## config.mk

```make
export PLATFORM = asap7
export DESIGN_NAME = vote_tally_display_flat
export DESIGN_NICKNAME = d
export VERILOG_FILES = /design/src/rtl/vote_tally_display_if.sv /design/src/rtl/vote_tally_display.sv /design/src/flat_wrapper.sv
export SDC_FILE = /design/constraint.sdc
export NUM_CORES = 1
export LEC_CHECK = 0
export ABC_AREA = 0
export BUFFER_PORTS_ARGS = -buffer_cell BUFx2_ASAP7_75t_R
export CORE_ASPECT_RATIO = 0.8
export CORE_MARGIN = 1.2
export CORE_UTILIZATION = 57
export CORNER = BC
export CTS_CLUSTER_DIAMETER = 15
export CTS_CLUSTER_SIZE = 25
export DETAILED_ROUTE_END_ITERATION = 6
export PLACE_DENSITY = 0.8
export SLEW_MARGIN = 10
export SYNTH_ARGS = -nofsm -noshare
export SYNTH_HDL_FRONTEND = slang
export SYNTH_SLANG_ARGS = --single-unit
```

## constraint.sdc

```tcl
# times in ps, capacitances in fF
create_clock -name clk -period 381 [get_ports clk]
set_input_delay 38.1 -clock clk [delete_from_list [all_inputs] [get_ports clk]]
set_output_delay 38.1 -clock clk [all_outputs]
set_load 0.5 [all_outputs]
```

## src/rtl/vote_tally_display_if.sv

```systemverilog
// Ballot bus: control strobes and votes in, tally and display out.
// master drives start/close/cast/comps; slave drives segs/yes_count/passed/busy/done.
interface vote_tally_display_if #(
  parameter int N_VOTERS = 5
);
  localparam int CW = $clog2(N_VOTERS + 1);

  logic                start;
  logic                close;
  logic [N_VOTERS-1:0] cast;
  logic [N_VOTERS-1:0] comps;
  logic [6:0]          segs;
  logic [CW-1:0]       yes_count;
  logic                passed;
  logic                busy;
  logic                done;

  modport master (
    output start, close, cast, comps,
    input  segs, yes_count, passed, busy, done
  );

  modport slave (
    input  start, close, cast, comps,
    output segs, yes_count, passed, busy, done
  );
endinterface

```

## src/rtl/vote_tally_display.sv

```systemverilog
// Vote tally with seven-segment result display (IDLE/COLLECT/DECIDE/SHOW).
// Ports: clk, rst (async active-high), bus (slave side of vote_tally_display_if).
module vote_tally_display #(
  parameter int N_VOTERS = 5,
  parameter int QUORUM   = 3,
  parameter int TIMEOUT  = 16,
  parameter int HOLD     = 4
) (
  input  logic                 clk,
  input  logic                 rst,
  vote_tally_display_if.slave  bus
);
  localparam int CW = $clog2(N_VOTERS + 1);
  localparam int TW = $clog2(TIMEOUT + 1);
  localparam int HW = $clog2(HOLD + 1);

  localparam logic [1:0] IDLE    = 2'd0;
  localparam logic [1:0] COLLECT = 2'd1;
  localparam logic [1:0] DECIDE  = 2'd2;
  localparam logic [1:0] SHOW    = 2'd3;

  localparam logic [CW-1:0] Q_MIN  = CW'(QUORUM);
  localparam logic [TW-1:0] T_LAST = TW'(TIMEOUT - 1);
  localparam logic [HW-1:0] H_LAST = HW'(HOLD - 1);

  localparam logic [6:0] SEG_A     = 7'h08;
  localparam logic [6:0] SEG_R     = 7'h2F;
  localparam logic [6:0] SEG_DASH  = 7'h3F;
  localparam logic [6:0] SEG_BLANK = 7'h7F;

  function automatic logic [CW-1:0] popcount(
    input logic [N_VOTERS-1:0] v
  );
    logic [CW-1:0] c;
    c = '0;
    for (int i = 0; i < N_VOTERS; i++)
      c = c + CW'(v[i]);
    return c;
  endfunction

  function automatic logic [6:0] digit(
    input logic [CW-1:0] v
  );
    logic [3:0] d;
    d = 4'(v);
    case (d)
      4'd0:    return 7'h40;
      4'd1:    return 7'h79;
      4'd2:    return 7'h24;
      4'd3:    return 7'h30;
      4'd4:    return 7'h19;
      4'd5:    return 7'h12;
      4'd6:    return 7'h02;
      4'd7:    return 7'h78;
      4'd8:    return 7'h00;
      4'd9:    return 7'h10;
      default: return SEG_BLANK;
    endcase
  endfunction

  logic [1:0]          state, state_n;
  logic [N_VOTERS-1:0] voted, voted_n;
  logic [N_VOTERS-1:0] yes, yes_n;
  logic [N_VOTERS-1:0] acc;
  logic [CW-1:0]       cnt, cnt_n;
  logic                pass, pass_n;
  logic [TW-1:0]       tcnt, tcnt_n;
  logic [HW-1:0]       hcnt, hcnt_n;
  logic [6:0]          segs_n;

  always_comb begin
    state_n = state;
    voted_n = voted;
    yes_n   = yes;
    acc     = '0;
    cnt_n   = cnt;
    pass_n  = pass;
    tcnt_n  = tcnt;
    hcnt_n  = hcnt;
    case (state)
      IDLE: begin
        if (bus.start) begin
          state_n = COLLECT;
          voted_n = '0;
          yes_n   = '0;
          cnt_n   = '0;
          pass_n  = 1'b0;
          tcnt_n  = '0;
        end
      end
      COLLECT: begin
        // only first vote per voter lands
        acc     = bus.cast & ~voted;
        voted_n = voted | acc;
        yes_n   = yes | (acc & bus.comps);
        cnt_n   = popcount(yes_n);
        tcnt_n  = tcnt + TW'(1);
        if ((&voted_n) || bus.close ||
            (tcnt == T_LAST))
          state_n = DECIDE;
      end
      DECIDE: begin
        pass_n  = (cnt >= Q_MIN);
        hcnt_n  = '0;
        state_n = SHOW;
      end
      SHOW: begin
        if (hcnt == H_LAST)
          state_n = IDLE;
        else
          hcnt_n = hcnt + HW'(1);
      end
      default: state_n = IDLE;
    endcase
  end

  // display is decoded from next-state values so it
  // lines up with the registered tally
  always_comb begin
    segs_n = SEG_BLANK;
    case (state_n)
      COLLECT: segs_n = digit(cnt_n);
      DECIDE:  segs_n = SEG_DASH;
      SHOW:    segs_n = pass_n ? SEG_A : SEG_R;
      default: segs_n = SEG_BLANK;
    endcase
  end

  always_ff @(posedge clk or posedge rst) begin
    if (rst) begin
      state    <= IDLE;
      voted    <= '0;
      yes      <= '0;
      cnt      <= '0;
      pass     <= 1'b0;
      tcnt     <= '0;
      hcnt     <= '0;
      bus.segs <= SEG_BLANK;
      bus.busy <= 1'b0;
      bus.done <= 1'b0;
    end else begin
      state    <= state_n;
      voted    <= voted_n;
      yes      <= yes_n;
      cnt      <= cnt_n;
      pass     <= pass_n;
      tcnt     <= tcnt_n;
      hcnt     <= hcnt_n;
      bus.segs <= segs_n;
      bus.busy <= (state_n == COLLECT) ||
                  (state_n == DECIDE);
      bus.done <= (state_n == SHOW);
    end
  end

  assign bus.yes_count = cnt;
  assign bus.passed    = pass;
endmodule

```

## src/flat_wrapper.sv

```systemverilog
// flat-port wrapper written by rule: the top's interface ports become plain ports
module vote_tally_display_flat 
#(
  parameter int N_VOTERS = 5,
  parameter int QUORUM   = 3,
  parameter int TIMEOUT  = 16,
  parameter int HOLD     = 4
)
  (clk, rst, bus_start, bus_close, bus_cast, bus_comps, bus_segs, bus_yes_count, bus_passed, bus_busy, bus_done);
  vote_tally_display_if #(.N_VOTERS(N_VOTERS)) bus_i ();
  input  logic clk;
  input  logic rst;
  input wire logic [$bits(bus_i.start)-1:0] bus_start;
  input wire logic [$bits(bus_i.close)-1:0] bus_close;
  input wire logic [$bits(bus_i.cast)-1:0] bus_cast;
  input wire logic [$bits(bus_i.comps)-1:0] bus_comps;
  output wire logic [$bits(bus_i.segs)-1:0] bus_segs;
  output wire logic [$bits(bus_i.yes_count)-1:0] bus_yes_count;
  output wire logic [$bits(bus_i.passed)-1:0] bus_passed;
  output wire logic [$bits(bus_i.busy)-1:0] bus_busy;
  output wire logic [$bits(bus_i.done)-1:0] bus_done;
  assign bus_i.start = bus_start;
  assign bus_i.close = bus_close;
  assign bus_i.cast = bus_cast;
  assign bus_i.comps = bus_comps;
  assign bus_segs = bus_i.segs;
  assign bus_yes_count = bus_i.yes_count;
  assign bus_passed = bus_i.passed;
  assign bus_busy = bus_i.busy;
  assign bus_done = bus_i.done;
  vote_tally_display #(.N_VOTERS(N_VOTERS), .QUORUM(QUORUM), .TIMEOUT(TIMEOUT), .HOLD(HOLD)) u_core (.clk(clk), .rst(rst), .bus(bus_i));
endmodule
```

After elaboration in Yosys (flattened, before gate mapping):

Memories as Yosys holds them, arrays and structs flattened.
Cells that the tools add are included.
Widths: inputs -> output; s select.

* bits in registers: 33
* ROM bits: 56
* input bits: 14
* output and inout port bits: 13
* word-level logic and storage cells: 58
* memories: 1

* add/subtract/negate cells: 6
* order comparisons: 1
* equal/unequal tests: 10
* muxes and demuxes: 16
* bitwise logic cells: 5
* reductions and logical operators: 9

Memories
* (no name shown): words 8, bits a word 7, rd ports 1, clocked after Yosys merged registers in 0, wr ports 0, line vote_tally_display.sv:46 `case (d)`

Operators by type and width (number)
* $pmux 5 s2: 3
* $pmux 7 s3: 1
* $pmux 3 s2: 2
* $and 5x5->5: 2
* $or 5x5->5: 2
* $add 3x1->3: 3
* $eq 2x2->1 const B: 4
* $pmux 2 s4: 1
* $mux 2: 3
* $mux 3: 2
* $mux 6: 1
* $add 5x1->5 const B: 1
* $eq 5x4->1 const B: 1
* $mux 5: 1
* $not 5->5: 1
* $reduce_and 5->1: 1
* $eq 2x1->1 const B: 2
* $ne 2x2->1 const B: 2
* $reduce_and 2->1: 2
* $reduce_bool 2->1: 2
* $add 3x1->3 const B: 1
* $eq 3x2->1 const B: 1
* $ge 3x2->1 const B: 1
* $logic_or 1x1->1: 3
* 4 further kinds: 4

Logic depth before layout (Yosys ltp):

Gate-level depths: netlist of run 1.
An unclocked memory read counts as a cell.

* depth in word-level cells: 11
* mapped depth: 12
* depth with buffers taken out: 12

Worst setup path before layout of run 1:

No wires, ideal clock.

* path type: register to register
* from: register u_core.voted[1]
* to: register, netlist name u_core.bus.segs[0]
* library setup time: 14.6 ps
* arrival time: 273.5 ps
* required time: 366.4 ps
* setup slack: 92.9 ps
* cell stages (with the launch flop): 13
* buffers on the path: 0
* period minus slack after synthesis: 288.1 ps
* cell sequence: DFFASRHQNx1 AND3x1 OR2x2 FAx1 INVx1 AND3x2 OA21x2 AOI21x1 OA22x2 INVx3 XOR2x1 AND3x1 OR2x2

* word-level cells in the longest chain between the ends: 11
* elaborated cells between the ends (all ways): 20
* those cells by class: add/sub (4); eq/ne (3); mux (4); bitwise (5); reduce/logical (3); memory (1)

Ends and longest elaborated chain
* start: declaration: line vote_tally_display.sv:62 `logic [N_VOTERS-1:0] voted, voted_n;`
* start signal: assignment: line vote_tally_display.sv:143 `voted <= voted_n;`
* $not 5->5: line vote_tally_display.sv:93 `acc = bus.cast & ~voted;`
* $and 5x5->5: line vote_tally_display.sv:93
* $and 5x5->5: line vote_tally_display.sv:95 `yes_n = yes | (acc & bus.comps);`
* $or 5x5->5: line vote_tally_display.sv:95
* $add 1x1->2: line vote_tally_display.sv:37 `c = c + CW'(v[i]);`
* $add 3x1->3 (3 in a row): line vote_tally_display.sv:37
* $pmux 3 s2: line vote_tally_display.sv:80 `case (state)`
* named net u_core.cnt_n[2]: line vote_tally_display.sv:65 `logic [CW-1:0] cnt, cnt_n;`
* $mem_v2 8x7
* $pmux 7 s3: line vote_tally_display.sv:121 `case (state_n)`
* named net u_core.segs_n[0]: line vote_tally_display.sv:69 `logic [6:0] segs_n;`

The timed path passes the listed nets, and every way through them passes these cells.
A chain may end at the register's enable or synchronous reset.

Final worst setup path of run 1:

* from: register u_core.voted[0]
* to: register, netlist name u_core.bus.segs[5]

* word-level cells in the longest chain between the ends: 11
* elaborated cells between the ends (all ways): 20
* those cells by class: add/sub (4); eq/ne (3); mux (4); bitwise (5); reduce/logical (3); memory (1)

Ends and longest elaborated chain (line)
* $not 5->5: vote_tally_display.sv:93
* $and 5x5->5: vote_tally_display.sv:93
* $and 5x5->5: vote_tally_display.sv:95
* $or 5x5->5: vote_tally_display.sv:95
* $add 1x1->2: vote_tally_display.sv:37
* $add 3x1->3 (3 in a row): vote_tally_display.sv:37
* $pmux 3 s2: vote_tally_display.sv:80
* named net u_core.cnt_n[1]: vote_tally_display.sv:65
* $mem_v2 8x7
* $pmux 7 s3: vote_tally_display.sv:121
* named net u_core.segs_n[5]: vote_tally_display.sv:69

The timed path passes the listed nets, and every way through them passes these cells.

==> metrics list, run 1 <==
- 27 I/O pins were placed.
- In the final layout, the multi-input gates occupy 10.7 sq um.
- Before antenna repair, the detailed router went through 4 iterations.
- In this run the tightest slew margin relative to its limit is 65.2%.
* Biggest fanout along the worst timing path: 5
- Hold Path Cell Cnt: 2
* Number of cells traversed by the worst register-to-register path: 11
* Mean instance size in the synthesized netlist: 0.145 sq um
- In this run, placement finished with an instance count of 272.
- Clock tree root buffer cell: BUFx2
- Post-synth design cell area: 25.5 sq um
* Vias in the first global route: 1600
* Synth area leaders: DFFASRHQNx1, INVx1, AO21x1
- CTS tree: built
* Total power draw: 0.693 mW
* Cell with the most instances after synthesis: INVx1
- At the pin with the least slew margin, the transition time is 112 ps.
- Global routing finished with a remaining overflow of 0.
- Dividing the detail-routed wire length by the instance count gives 1.72 microns.
- Together, buffers and inverters on the worst path number 2.
- IR analysis of the VDD net gives a maximum drop of 5.91 mV.
- The worst setup path is launched from a flip-flop.
* Worst hold-check path type: primary input to flip-flop
- Setup repair after global routing left no endpoint under its margin.
- Of the cells placed in the final design, the portion with a size suffix greater than 1 is 29.1%.
* FP Rows: 21
- After floorplanning, the core was sized to cover 41.9 sq um.
- Clock Sinks: 33
* Latest clock arrival within the worst-skew pair: 37 ps
- Share of the clock period used by the worst path after layout: 82.5%
- Cell Count, Final, Fillers Out: 279
- Once detail routing completed, the nets flagged for antenna violations numbered 0.
* Die X: 9.87 microns
- For the worst setup path, the data required time is 405 ps.
- Cell taking the most area after synthesis: DFFASRHQNx1
- Fraction of synthesis flops using an asynchronous set or reset pin: 100%
- Pin count of the biggest net entering global routing: 20
- The clock passes through at most 2 buffers.
- For this design the static power due to leakage is 13.3 nW.
- In this run the post-CTS setup repair buffer count came out at 0.
- STA classifies the critical path endpoint as a flip-flop.
* Final routed DRC violation total: 0
- The number of clock buffers added by TritonCTS is 5.
- For this run, the top clock speed supported by timing is 3.18 GHz.
- Routability congestion estimate from global placement: 0.554
* Number of slew-limit violations in the final report: 0
- For this run, the number of Yosys warnings is 1.
* Count of cell instances traversed by the critical path: 11
* GRT Util Overall: 7.49%
* Worst hold margin: 18.3 ps
* Run status: complete, no violations
- Most instantiated flip-flop cell in the synthesis netlist: DFFASRHQNx1
* Total of hold buffers inserted after clock tree synthesis: 0
* MaxCap Viol Count: 0
- The largest single stage delay on the critical path is 47 ps.
* Fin crit period: 314 ps
- Worst-case clock skew: 2.77 ps
* Finish-stage setup viols: 0
* Post-synthesis cell type count: 34
- Number of fill cells in the layout: 225
- The area growth from synthesis to layout is 18.8%.
- The die covers 82.7 sq um.
- The initial utilization of the core area, before any placement, comes to 60.7%.
* Worst Path Class, Setup: flip-flop to flip-flop
* Iter 0 DRT Violations: 56
- The slowest stage of the critical path belongs to the cell FAx1.
* Cell family contributing the most delay on the critical path: compound AO/OA/AOI/OAI gates
* Post-cts gate resize count: 0
- The clock tree synthesis step divided the H-tree into 2 levels.
- Total power per unit cell area: 22900 nW/um^2
* Vertical extent of the die: 8.38 microns
- The final number of hold-violating endpoints came to 0.
* Inserted Diodes: 0
- Placed wire-length estimate after detailed placement: 374 microns
- First-pass GRT wire length: 788 microns
- Top cell types by occurrence after synthesis: INVx1, DFFASRHQNx1, AO21x1
- Summed over all layers, the routed wires come to 480 microns.
* # port buffers: 26
* Endpoint arrival time on the critical path: 339 ps
* Synthesized netlist cell count: 176
- Via count of the routed design: 1777
- Top cell type's share of synthesized area: 49.1%
- In the routed layout, each cell is associated on average with a via count of 6.37.
- Sequential Area: 12.5 sq um
* Clock slew seen by the registers of the worst setup and hold paths: 21 ps
- Flop and latch count out of synthesis: 33
* Aggregate negative setup slack: 0 ps
- Portion of the post-synthesis area used by sequential elements: 49.1%
- Cells along the critical path: AND3x1 > OR2x2 > FAx1 > INVx1 > AND3x2 > OA21x2 > OA211x2 > AOI221x1 > INVx4 > MAJx2 > AO21x2
- At the end of the flow, the number of nets in the layout was 252.
[through the flow]
step	setup slack [ps]	cell area, sq um	utilization (%)
after CTS	68.1	30.3	72.1
after global placement	70.4	29.6	70.7
after detailed placement	65.2	29.6	70.7
after floorplan	92.9	26.9	-
final	66.6	30.3	72.1
after global routing	58.2	30.3	72.1
[cell type report]
type	instances	share of cell area, %
well taps	42	4.05
flip-flops and latches	33	41.3
repair buffers	27	6.55
inverters	38	5.93
clock buffers	7	2.02
multi-input cells	99	35.3
tie cells	33	4.77
[kinds of logic after synthesis]
| group | Yosys count | share of synthesized area (%) |
|---|---|---|
| DFF | 33 | 49.1 |
| AOI/OAI and AO/OA | 54 | 23.9 |
| adders and majority gates | 2 | 1.32 |
| buffers and inverters | 43 | 8.71 |
| and+or+nand+nor | 42 | 16.1 |
| other | 1 | 0.172 |
| xor gates and xnor gates | 1 | 0.687 |
[where the power goes]
group / internal (mW) / switching [mW]
clock network: 0.0328 / 0.0413
logic: 0.175 / 0.201
registers: 0.198 / 0.0453
total: 0.405 / 0.288
[flip-flops by register name, indices dropped and copies added, names as in the netlist]
| register | count |
|---|---|
| u_core.bus.busy | 1 |
| u_core.state | 2 |
| u_core.bus.done | 1 |
| u_core.bus.passed | 1 |
| u_core.bus.segs | 7 |
| u_core.bus.yes_count | 3 |
| u_core.voted | 5 |
| u_core.yes | 5 |
| u_core.tcnt | 5 |
| u_core.hcnt | 3 |
[final timing paths]
| path | start | end | slack, ps |
|---|---|---|---|
| hold reg to reg | u_core.hcnt[2] | u_core.hcnt[2] | 45 |
| max in group asynchronous | rst | u_core.yes[4] | 294 |
| setup reg to reg | u_core.voted[0] | u_core.bus.segs[5] | 67 |
| setup / recovery | u_core.voted[0] | u_core.bus.segs[5] | 67 |
| hold / removal | bus_cast[1] | u_core.voted[1] | 18 |
| min in group asynchronous | rst | u_core.bus.yes_count[2] | 22 |
[placed cells by master (no fill, tap or decap), drive strengths merged]
master / count
OR2: 4
OR3: 2
FA: 1
DFFASRHQN: 33
AOI221: 1
BUF: 34
OA21: 7
AO32: 7
AO221: 3
TIEHI: 33
NAND2: 3
MAJ: 1
NAND3: 1
XOR2: 1
NOR2: 10
OAI21: 8
AO21: 15
INV: 38
OR4: 1
OA222: 1
AND3: 12
AND2: 8
OA211: 3
NOR3: 1
AOI21: 7
OA22: 2
[per-layer routing]
layer | vias to the layer above | track usage, % | wire (microns)
M5 | 0 | 2.83 | 20
M6 | 0 | 0 | 0
M1 | 669 | - | -
M7 | - | 0 | 0
M4 | 25 | 2.95 | 48
M3 | 127 | 14.3 | 229
M2 | 956 | 16.9 | 182
[worst reg2reg max path: stages, from the launching register on]
cell	delay (ps)
DFFASRHQNx1	45
AND3x1	22
OR2x2	19
FAx1	48
INVx1	20
AND3x2	27
OA21x2	21
OA211x2	21
AOI221x1	28
INVx4	16
MAJx2	22
AO21x2	15
Power figures use the tool's default switching activity.
==> run 2, diff against run 1 <==
--- a/config.mk
+++ b/config.mk
@@ -5,16 +5,16 @@
 export SDC_FILE = /design/constraint.sdc
 export NUM_CORES = 1
 export LEC_CHECK = 0
-export ABC_AREA = 0
+export ABC_AREA = 1
 export BUFFER_PORTS_ARGS = -buffer_cell BUFx2_ASAP7_75t_R
 export CORE_ASPECT_RATIO = 0.8
 export CORE_MARGIN = 1.2
-export CORE_UTILIZATION = 57
+export CORE_UTILIZATION = 52
 export CORNER = BC
 export CTS_CLUSTER_DIAMETER = 15
 export CTS_CLUSTER_SIZE = 25
 export DETAILED_ROUTE_END_ITERATION = 6
-export PLACE_DENSITY = 0.8
+export PLACE_DENSITY = 0.77
 export SLEW_MARGIN = 10
 export SYNTH_ARGS = -nofsm -noshare
 export SYNTH_HDL_FRONTEND = slang
==> constraint.sdc (replaced) <==
# times in ps, capacitances in fF
create_clock -name clk -period 280 [get_ports clk]
set_input_delay 28 -clock clk [delete_from_list [all_inputs] [get_ports clk]]
set_output_delay 28 -clock clk [all_outputs]
set_load 0.5 [all_outputs]
==> run 2 against run 1 <==
Net effect: count of clock-buffer cells in the layout unchanged; critical path depth grew 1; area after synthesis increased by 9.0%; sequential power increased by 18%; non-clock buffer count up 9; setup slack worse by 51 ps; global-route usage shrank 1.1 points; wire length fell by 7.3%; critical endpoint is now u_core.bus.segs[1].
==> metrics list, run 2 <==
* First-pass GRT wire length: 763 microns (-3.2%)
- The total number of placement rows is 23 (+9.5%).
* Endpoint arrival time on the critical path: 289 ps (-50 ps)
* Worst R2R Start: u_core.voted[1]
- DIE AREA: 94.4 sq um (+14%)
- Launching element type of the critical path: flip-flop
- Total I/O pin count: 27 (unchanged)
- Effective utilization at floorplan: 55.2% (-5.5 points)
- The total grt overflow came to 0 (unchanged).
- The final RePlAce weighted congestion was 0.532 (-3.9%).
- Clock Sinks: 33 (unchanged)
- The clock latency on the worst-skew pair came to 36 ps (about the same).
- Remaining number of nets flagged by the antenna check after routing: 0 (unchanged)
* Sequential group share of total power: 33.1% (-2.0 points)
- Power share of the clock group: 11.7% (+1.0 points)
- Final net count: 289 (+15%)
* Iteration count of the initial detailed-routing pass: 4 (unchanged)
- Counting stages on the worst path, the most repeated cell is OAI21x1.
- The global router's overall resource usage is 6.36% (-1.1 points).
- The fraction of the yosys area taken by sequential cells was 45.1% (-4.1 points).
- The layout filler cell count is 292 (+30%).
* CTS tree: built
- The run finished with clean final reports.
* Worst-case clock skew: 2.62 ps (-0.149 ps)
* M4 wire length: 34 microns (-29%)
* Inserted Diodes: 0 (unchanged)
* Clock Path Buffers: 2 (unchanged)
- The core footprint is 50.3 sq um (+20%).
- The total length of routed M3 wires was 204 microns (-11%).
- The biggest cell delay along the critical path is 45 ps (-2 ps).
- The flip-flop count of the largest register after layout is 7 (unchanged).
* Sequential Area: 12.5 sq um (unchanged)
- The area of the multi-input gates is 12.7 sq um (+19%).
- Data required time at the worst endpoint: 304 ps (-101 ps)
- The largest individual stage delay along the critical path comes from the cell DFFASRHQNx1.
* Layout cell share with drive strength beyond 1: 30.3% (+1.2 points)
- Biggest fanout along the worst timing path: 5 (unchanged)
- Unrepaired setup endpoints after global routing: false
* Critical R2R Capture: u_core.bus.segs[1]
- The fmax came to 3.78 GHz (+19%).
- Vias/cell: 5.77 (-9.4%)
* Reported net switching power: 0.386 mW (+34%)
- The period utilization came to 94.5% (+12 points).
- Most used cells in the layout excluding fill and tap cells: INVx1, DFFASRHQNx1, TIEHIx1
- Worst setup startpoint: u_core.voted[1]
- The routed length on M2 was 183 microns (+0.55%).
- Register bank with the most flops: u_core.bus.segs
* Routed WL: 445 microns (-7.3%)
* Final non-filler cell area: 33.5 sq um (+11%)
- The slew of the pin with the lowest slew margin is 123 ps (+11.4 ps).
- The total vias in the final route was 1847 (+3.9%).
- Last element of the critical path: u_core.bus.segs[1]
- Post-synthesis cell type count: 27 (-21%)
* Worst hold-check path type: primary input to asynchronous set/reset pin
- The placed instance area was 32.5 sq um (+9.8%).
- Placed wire-length estimate after detailed placement: 351 microns (-6.0%)
- The biggest area contributor in the post-synthesis netlist is DFFASRHQNx1.
- Depth of the CTS H-tree: 2 (unchanged)
- R2R Setup Slk: 15 ps (-51 ps)
* Iter 0 DRT Violations: 68 (+21%)
- The number of synthesis warnings was 1 (unchanged).
- Clock buffer count from CTS: 5 (unchanged)
- Switching fraction of total power: 44.7% (+3.2 points)
- Number of cells traversed by the worst register-to-register path: 12 (+1)
- Clock slew seen by the registers of the worst setup and hold paths: 22 ps (about the same)
- # port buffers: 26 (unchanged)
* Post-synth design cell area: 27.7 sq um (+9.0%)
- Peak supply drop: 7.70 mV (+30%)
* Synthesized netlist cell count: 203 (+15%)
* Top cell type's share of synthesized area: 45.1% (-4.1 points)
* Top cell types by occurrence after synthesis: INVx1, DFFASRHQNx1, NOR2x1
- Ranked by total cell area, the synthesized netlist is headed by DFFASRHQNx1, NOR2x1, OAI21x1.
- The cell-internal power is 0.477 mW (+18%).
- The final number of hold-violating endpoints is 0 (unchanged).
* Wire length per cell after detailed routing: 1.39 microns (-19%)
* Sort of element at the end of the critical path: flip-flop
- Most instantiated flip-flop cell in the synthesis netlist: DFFASRHQNx1
- Finished Core Util: 66.6% (-5.5 points)
- The DRC violations left came to 0 (unchanged).
* Total of hold buffers inserted after clock tree synthesis: 0 (unchanged)
* Static power due to leakage: 16.3 nW (+22%)
- Clock tree root buffer cell: BUFx2
- The relative contribution of combinational cells to total power is 55.1% (+0.9 points).
- The power per unit of standard cell area is 25800 nW/um^2 (+12%).
- The async set-or-reset flop fraction in the synthesized netlist is 100% (unchanged).
* Cells along the critical path: INVx1 > OAI21x1 > FAx1 > BUFx3 > AOI21x1 > NOR2x1 > NAND2x1 > NAND2x1 > AOI21x1 > OAI21x1 > BUFx3 > OAI21x1
- Vias in the first global route: 1726 (+7.9%)
- Cell with the most instances after synthesis: INVx1
- Area Overhead vs Synth: 20.8%
- Mean instance size in the synthesized netlist: 0.137 sq um (-5.5%)
* Worst Path Class, Setup: flip-flop to flip-flop
- Finish-stage setup viols: 0 (unchanged)
* Relative slew slack: 61.6% (-3.6 points)
- The die outline width was 10.6 microns (+7.0%).
- The count of max-cap constraint violations was 0 (unchanged).
- Pin count of the biggest net entering global routing: 18 (-10%)
- The number of pins exceeding their max-slew limit in the final report was 0 (unchanged).
- Fin crit period: 265 ps (-49.8 ps)
* Flop and latch count out of synthesis: 33 (unchanged)
- Vertical extent of the die: 8.93 microns (+6.6%)
## run 2: through the flow
stage	TNS [ps]	hold WS, ps	cells	setup slack (ps)	power, mW
after CTS	0	14.5	320	9.63	0.866
after global placement	0	47.9	309	3.42	0.751
after global routing	0	14.2	320	2.41	0.901
final	0	13.7	320	15.4	0.863
after detailed placement	-1.09	47.9	309	-0.783	0.754
after floorplan	0	44.3	235	7.39	0.681
## run 2: per-layer routing
metal	share of wire, %	global-route usage, %	vias up
M7	0	0	-
M6	0	0	0
M5	5.2	2.78	0
M4	7.6	2.18	22
M3	46	11.6	93
M2	41	14.8	1001
M1	-	-	731
## run 2: cell type report
| type | count | share of cell area [%] |
|---|---|---|
| timing repair buffer | 36 | 8.26 |
| inverter | 44 | 6.48 |
| sequential | 33 | 37.3 |
| tie | 33 | 4.31 |
| clock buffer | 7 | 1.83 |
| multi-input combinational | 121 | 37.8 |
| tap | 46 | 4.00 |
## run 2: power by group through the flow
stage / logic (mW) / registers [mW] / clock network (mW)
detailed placement: 0.462 / 0.292 / 0
floorplan: 0.396 / 0.285 / 0
finish: 0.476 / 0.286 / 0.101
global route: 0.503 / 0.290 / 0.108
global placement: 0.460 / 0.291 / 0
CTS: 0.476 / 0.287 / 0.103
## run 2: logic make-up (layout without fill, tap and decap cells)
kind of cell,after synthesis,in the layout,synth area share (%)
simple gates,64,64,23.6
compound gates,56,56,21.3
buf+inv,48,87,9.09
flops,33,33,45.1
fa+ha+maj,1,1,0.736
other cells,1,33,0.158
## run 2: what timing repair did
action | CTS | global route
gates resized for setup | 0 | 1
pin swaps | 5 | 4
hold endpoints to repair | 0 | 0
endpoints found under the setup margin | 3 | 4
setup buffers | 4 | 0
## run 2: how the worst min path moves through the flow
stage | slack, ps | start | end
after CTS | 14 | rst | u_core.hcnt[0]
after global placement | 48 | u_core.bus.passed | u_core.bus.passed
final | 14 | rst | u_core.hcnt[0]
after detailed placement | 48 | u_core.hcnt[2] | u_core.hcnt[2]
after global routing | 14 | rst | u_core.hcnt[1]
after floorplan | 44 | bus_cast[1] | u_core.voted[1]
## run 2: worst max-delay path, delay by kind of cell (launching register included)
| family | cells | cell delay, ps |
|---|---|---|
| AND/OR/NAND/NOR | 3 | 33 |
| buffers and inverters | 3 | 51 |
| AO/OA/AOI/OAI | 5 | 85 |
| adder cells (fa/ha/maj) | 1 | 37 |
| flip-flops | 1 | 45 |
==> run 3, diff against run 2 <==
==> constraint.sdc (replaced) <==
# times in ps, capacitances in fF
create_clock -name clk -period 280 [get_ports clk]
set_input_delay 14 -clock clk [delete_from_list [all_inputs] [get_ports clk]]
set_output_delay 14 -clock clk [all_outputs]
set_load 0.5 [all_outputs]
==> run 3 against run 2 <==
Net effect: global-route usage up 0.25 points; cell area up 1.3%; maximum frequency down 1.1%; register-to-register slack got worse by 3 ps; non-clock buffer count grew 4; die area stayed put; core utilization grew 0.84 points; clock skew up 0.14 ps; first-iteration DRC count decreased by 56%; via count is the same; count of clock-buffer cells in the layout shrank 1.
==> metrics list, run 3 (same netlist as run 2, synthesis figures left out) <==
- Number of fill cells in the layout: 292 (unchanged)
- Wire length per cell after detailed routing: 1.43 microns (+3.1%)
- The global router's overall resource usage is 6.60% (+0.25 points).
- The library cells used most frequently in the layout, excluding fill and tap cells, are INVx1, DFFASRHQNx1, TIEHIx1.
* Layout cell share with drive strength beyond 1: 31.5% (+1.2 points)
- The layout net count is 293 (+1.4%).
- The flip-flop count of the largest register after layout was 7 (unchanged).
* Endpoint arrival time on the critical path: 293 ps (+4 ps)
* Die X: 10.6 microns (unchanged)
- The final-layout worst hold slack is 4.15 ps (-9.59 ps).
- The total vias in the final route is 1847 (unchanged).
* Data required time at the worst endpoint: 305 ps (about the same)
* R2R Setup Slk: 12 ps (-3 ps)
- Inserted Diodes: 0 (unchanged)
* Clock tree root buffer cell: BUFx2
- Worst hold start: bus_cast[1]
- CP peak stage delay: 45 ps (about the same)
- Share of the clock period used by the worst path after layout: 95.5% (+1.1 points)
- Endpoints failing hold: 0 (unchanged)
- The reported leakage power is 16.6 nW (+1.9%).
- Iter 0 DRT Violations: 30 (-56%)
* Critical R2R Capture: u_core.bus.segs[3]
* FP Rows: 23 (unchanged)
* # port buffers: 26 (unchanged)
- The routed length on M2 came to 189 microns (+3.3%).
* Effective utilization at floorplan: 55.2% (unchanged)
* Clock buffer count from CTS: 5 (unchanged)
- The iteration count of the initial detailed-routing pass came to 2 (-2).
* Number of slew-limit violations in the final report: 0 (unchanged)
- Routed WL: 466 microns (+4.7%)
- The largest individual stage delay along the critical path comes from the cell DFFASRHQNx1.
- Routability congestion estimate from global placement: 0.526 (-1.1%)
- Launching element type of the critical path: flip-flop
- The detailed router used layers up to and including M5.
- Number of placed instances, taps included: 310 (+0.32%)
* Hold worst-path end: u_core.voted[1]
- Clock Path Buffers: 2 (unchanged)
- The most numerous cell type found on the critical path is AOI21x1.
- Hold Path Cell Cnt: 3
- The HPWL reported at the end of detailed placement was 367 microns (+4.5%).
- The first-pass GRT wire length was 800 microns (+4.8%).
- Clock Sinks: 33 (unchanged)
- Peak clock frequency supported by timing: 3.74 GHz (-1.1%)
- The final-report setup violation count came to 0 (unchanged).
* Slew at the pin with the worst max-slew slack: 105 ps (-18.2 ps)
* MaxCap Viol Count: 0 (unchanged)
- CTS tree: built
- Worst R2R Start: u_core.voted[2]
- Sort of element at the end of the critical path: flip-flop
- The register with the most flip-flops in the final layout is u_core.bus.segs.
- Vias in the first global route: 1845 (+6.9%)
* Relative slew slack: 67.3% (+5.7 points)
- The largest fanout on the critical path came to 5 (unchanged).
- M3 wire length: 219 microns (+7.4%)
- Clock slew seen by the registers of the worst setup and hold paths: 24 ps (+2 ps)
* Latest clock arrival within the worst-skew pair: 38 ps (about the same)
* Vias/cell: 5.68 (-1.5%)
- Final routed DRC violation total: 0 (unchanged)
- The residual antenna-violating net count after detailed routing was 0 (unchanged).
- Core area: 50.3 sq um (unchanged)
* Cell Count, Final, Fillers Out: 325 (+1.6%)
- The count of pins on the block boundary was 27 (unchanged).
- The post-layout minimum cycle time is 268 ps (+2.94 ps).
- Run status: complete, no violations
* DIE AREA: 94.4 sq um (unchanged)
- The setup path with the least slack is of type flip-flop to flip-flop.
- Total power per unit cell area: 26100 nW/um^2 (+1.4%)
- Depth of the CTS H-tree: 2 (unchanged)
- Area Overhead vs Synth: 22.3%
- Unrepaired setup endpoints after global routing: false
- Pin count of the biggest net entering global routing: 20 (+2)
- The die height was 8.93 microns (unchanged).
* Worst hold-check path type: primary input to flip-flop
* Peak supply drop: 7.87 mV (+2.2%)
- The signal on the critical path passes through INVx2 > OAI21x1 > FAx1 > BUFx3 > AOI21x1 > NOR3x2 > AOI21x1 > AOI21x1 > OAI21x1 > NOR2x1 > NOR2x1.
- The total grt overflow came to 0 (unchanged).
* Number of cells traversed by the worst register-to-register path: 11 (-1)
- Worst-case clock skew: 2.77 ps (+0.144 ps)
- M4 wire length: 34 microns (unchanged)
[run 3: changes by cell type in the layout (fill, tap and decap cells not counted)]
cell / before / now
BUFx3: 10 / 13
INVx4: 2 / 3
INVx3: 2 / 3
[run 3: timing repair]
action / CTS / global route
setup buffers: 2 / 4
hold endpoints to repair: 7 / 0
resized for setup: 0 / 1
endpoints found under the setup margin: 3 / 7
hold buffers: 1 / 0
cloned: 0 / 0
pin swaps: 1 / 3
[run 3: report_power, final]
part	switching, mW	total [mW]	leakage (nW)	internal, mW
sequential	0.0452	0.286	3.71	0.241
combinational	0.289	0.491	12.4	0.202
clock	0.0644	0.109	0.484	0.0444
[run 3: layout make-up]
cell class	count	area, sq um	area share [%]
Tie cell	33	1.44	4.25
Timing Repair Buffer	40	3.11	9.15
Clock inverter	2	0.160	0.473
Multi-Input combinational cell	121	12.7	37.3
Sequential cell	33	12.5	36.9
Tap cell	46	1.34	3.95
Inverter	44	2.17	6.40
Clock buffer	6	0.539	1.59
[run 3: how the worst max path moves through the flow]
stage / slack, ps / to / startpoint
after detailed placement: -1 / u_core.bus.segs[3] / u_core.voted[1]
final: 12 / u_core.bus.segs[3] / u_core.voted[2]
after global placement: 4 / u_core.bus.segs[3] / u_core.voted[1]
after floorplan: 7 / u_core.bus.segs[3] / u_core.voted[1]
after global routing: 0.1 / u_core.bus.segs[3] / u_core.voted[2]
after CTS: -3 / u_core.bus.segs[5] / u_core.voted[1]
[run 3: per-layer routing]
metal	vias to the layer above	GRT usage [%]
M1	740	-
M2	993	14.9
M3	93	12.9
M4	21	2.18
M5	0	2.42
M6	0	0
M7	-	0
[run 3: stage by stage]
step	utilization [%]	setup TNS, ps	instance area, sq um	setup WS [ps]	total power [mW]
floorplan	-	0	29.1	7.39	0.681
global placement	64.9	0	32.6	4.25	0.753
detailed placement	64.9	-1.31	32.6	-1.31	0.757
CTS	66.8	-5.98	33.6	-3.04	0.874
global route	67.5	0	33.9	0.107	0.924
finish	67.5	0	33.9	12.5	0.886
[run 3: worst max-delay path, delay by kind of cell (launching register included)]
family / cells / cell delay (ps)
simple gates: 3 / 45
compound gates: 5 / 94
fa+ha+maj: 1 / 37
buf+inv: 2 / 30
flops: 1 / 45
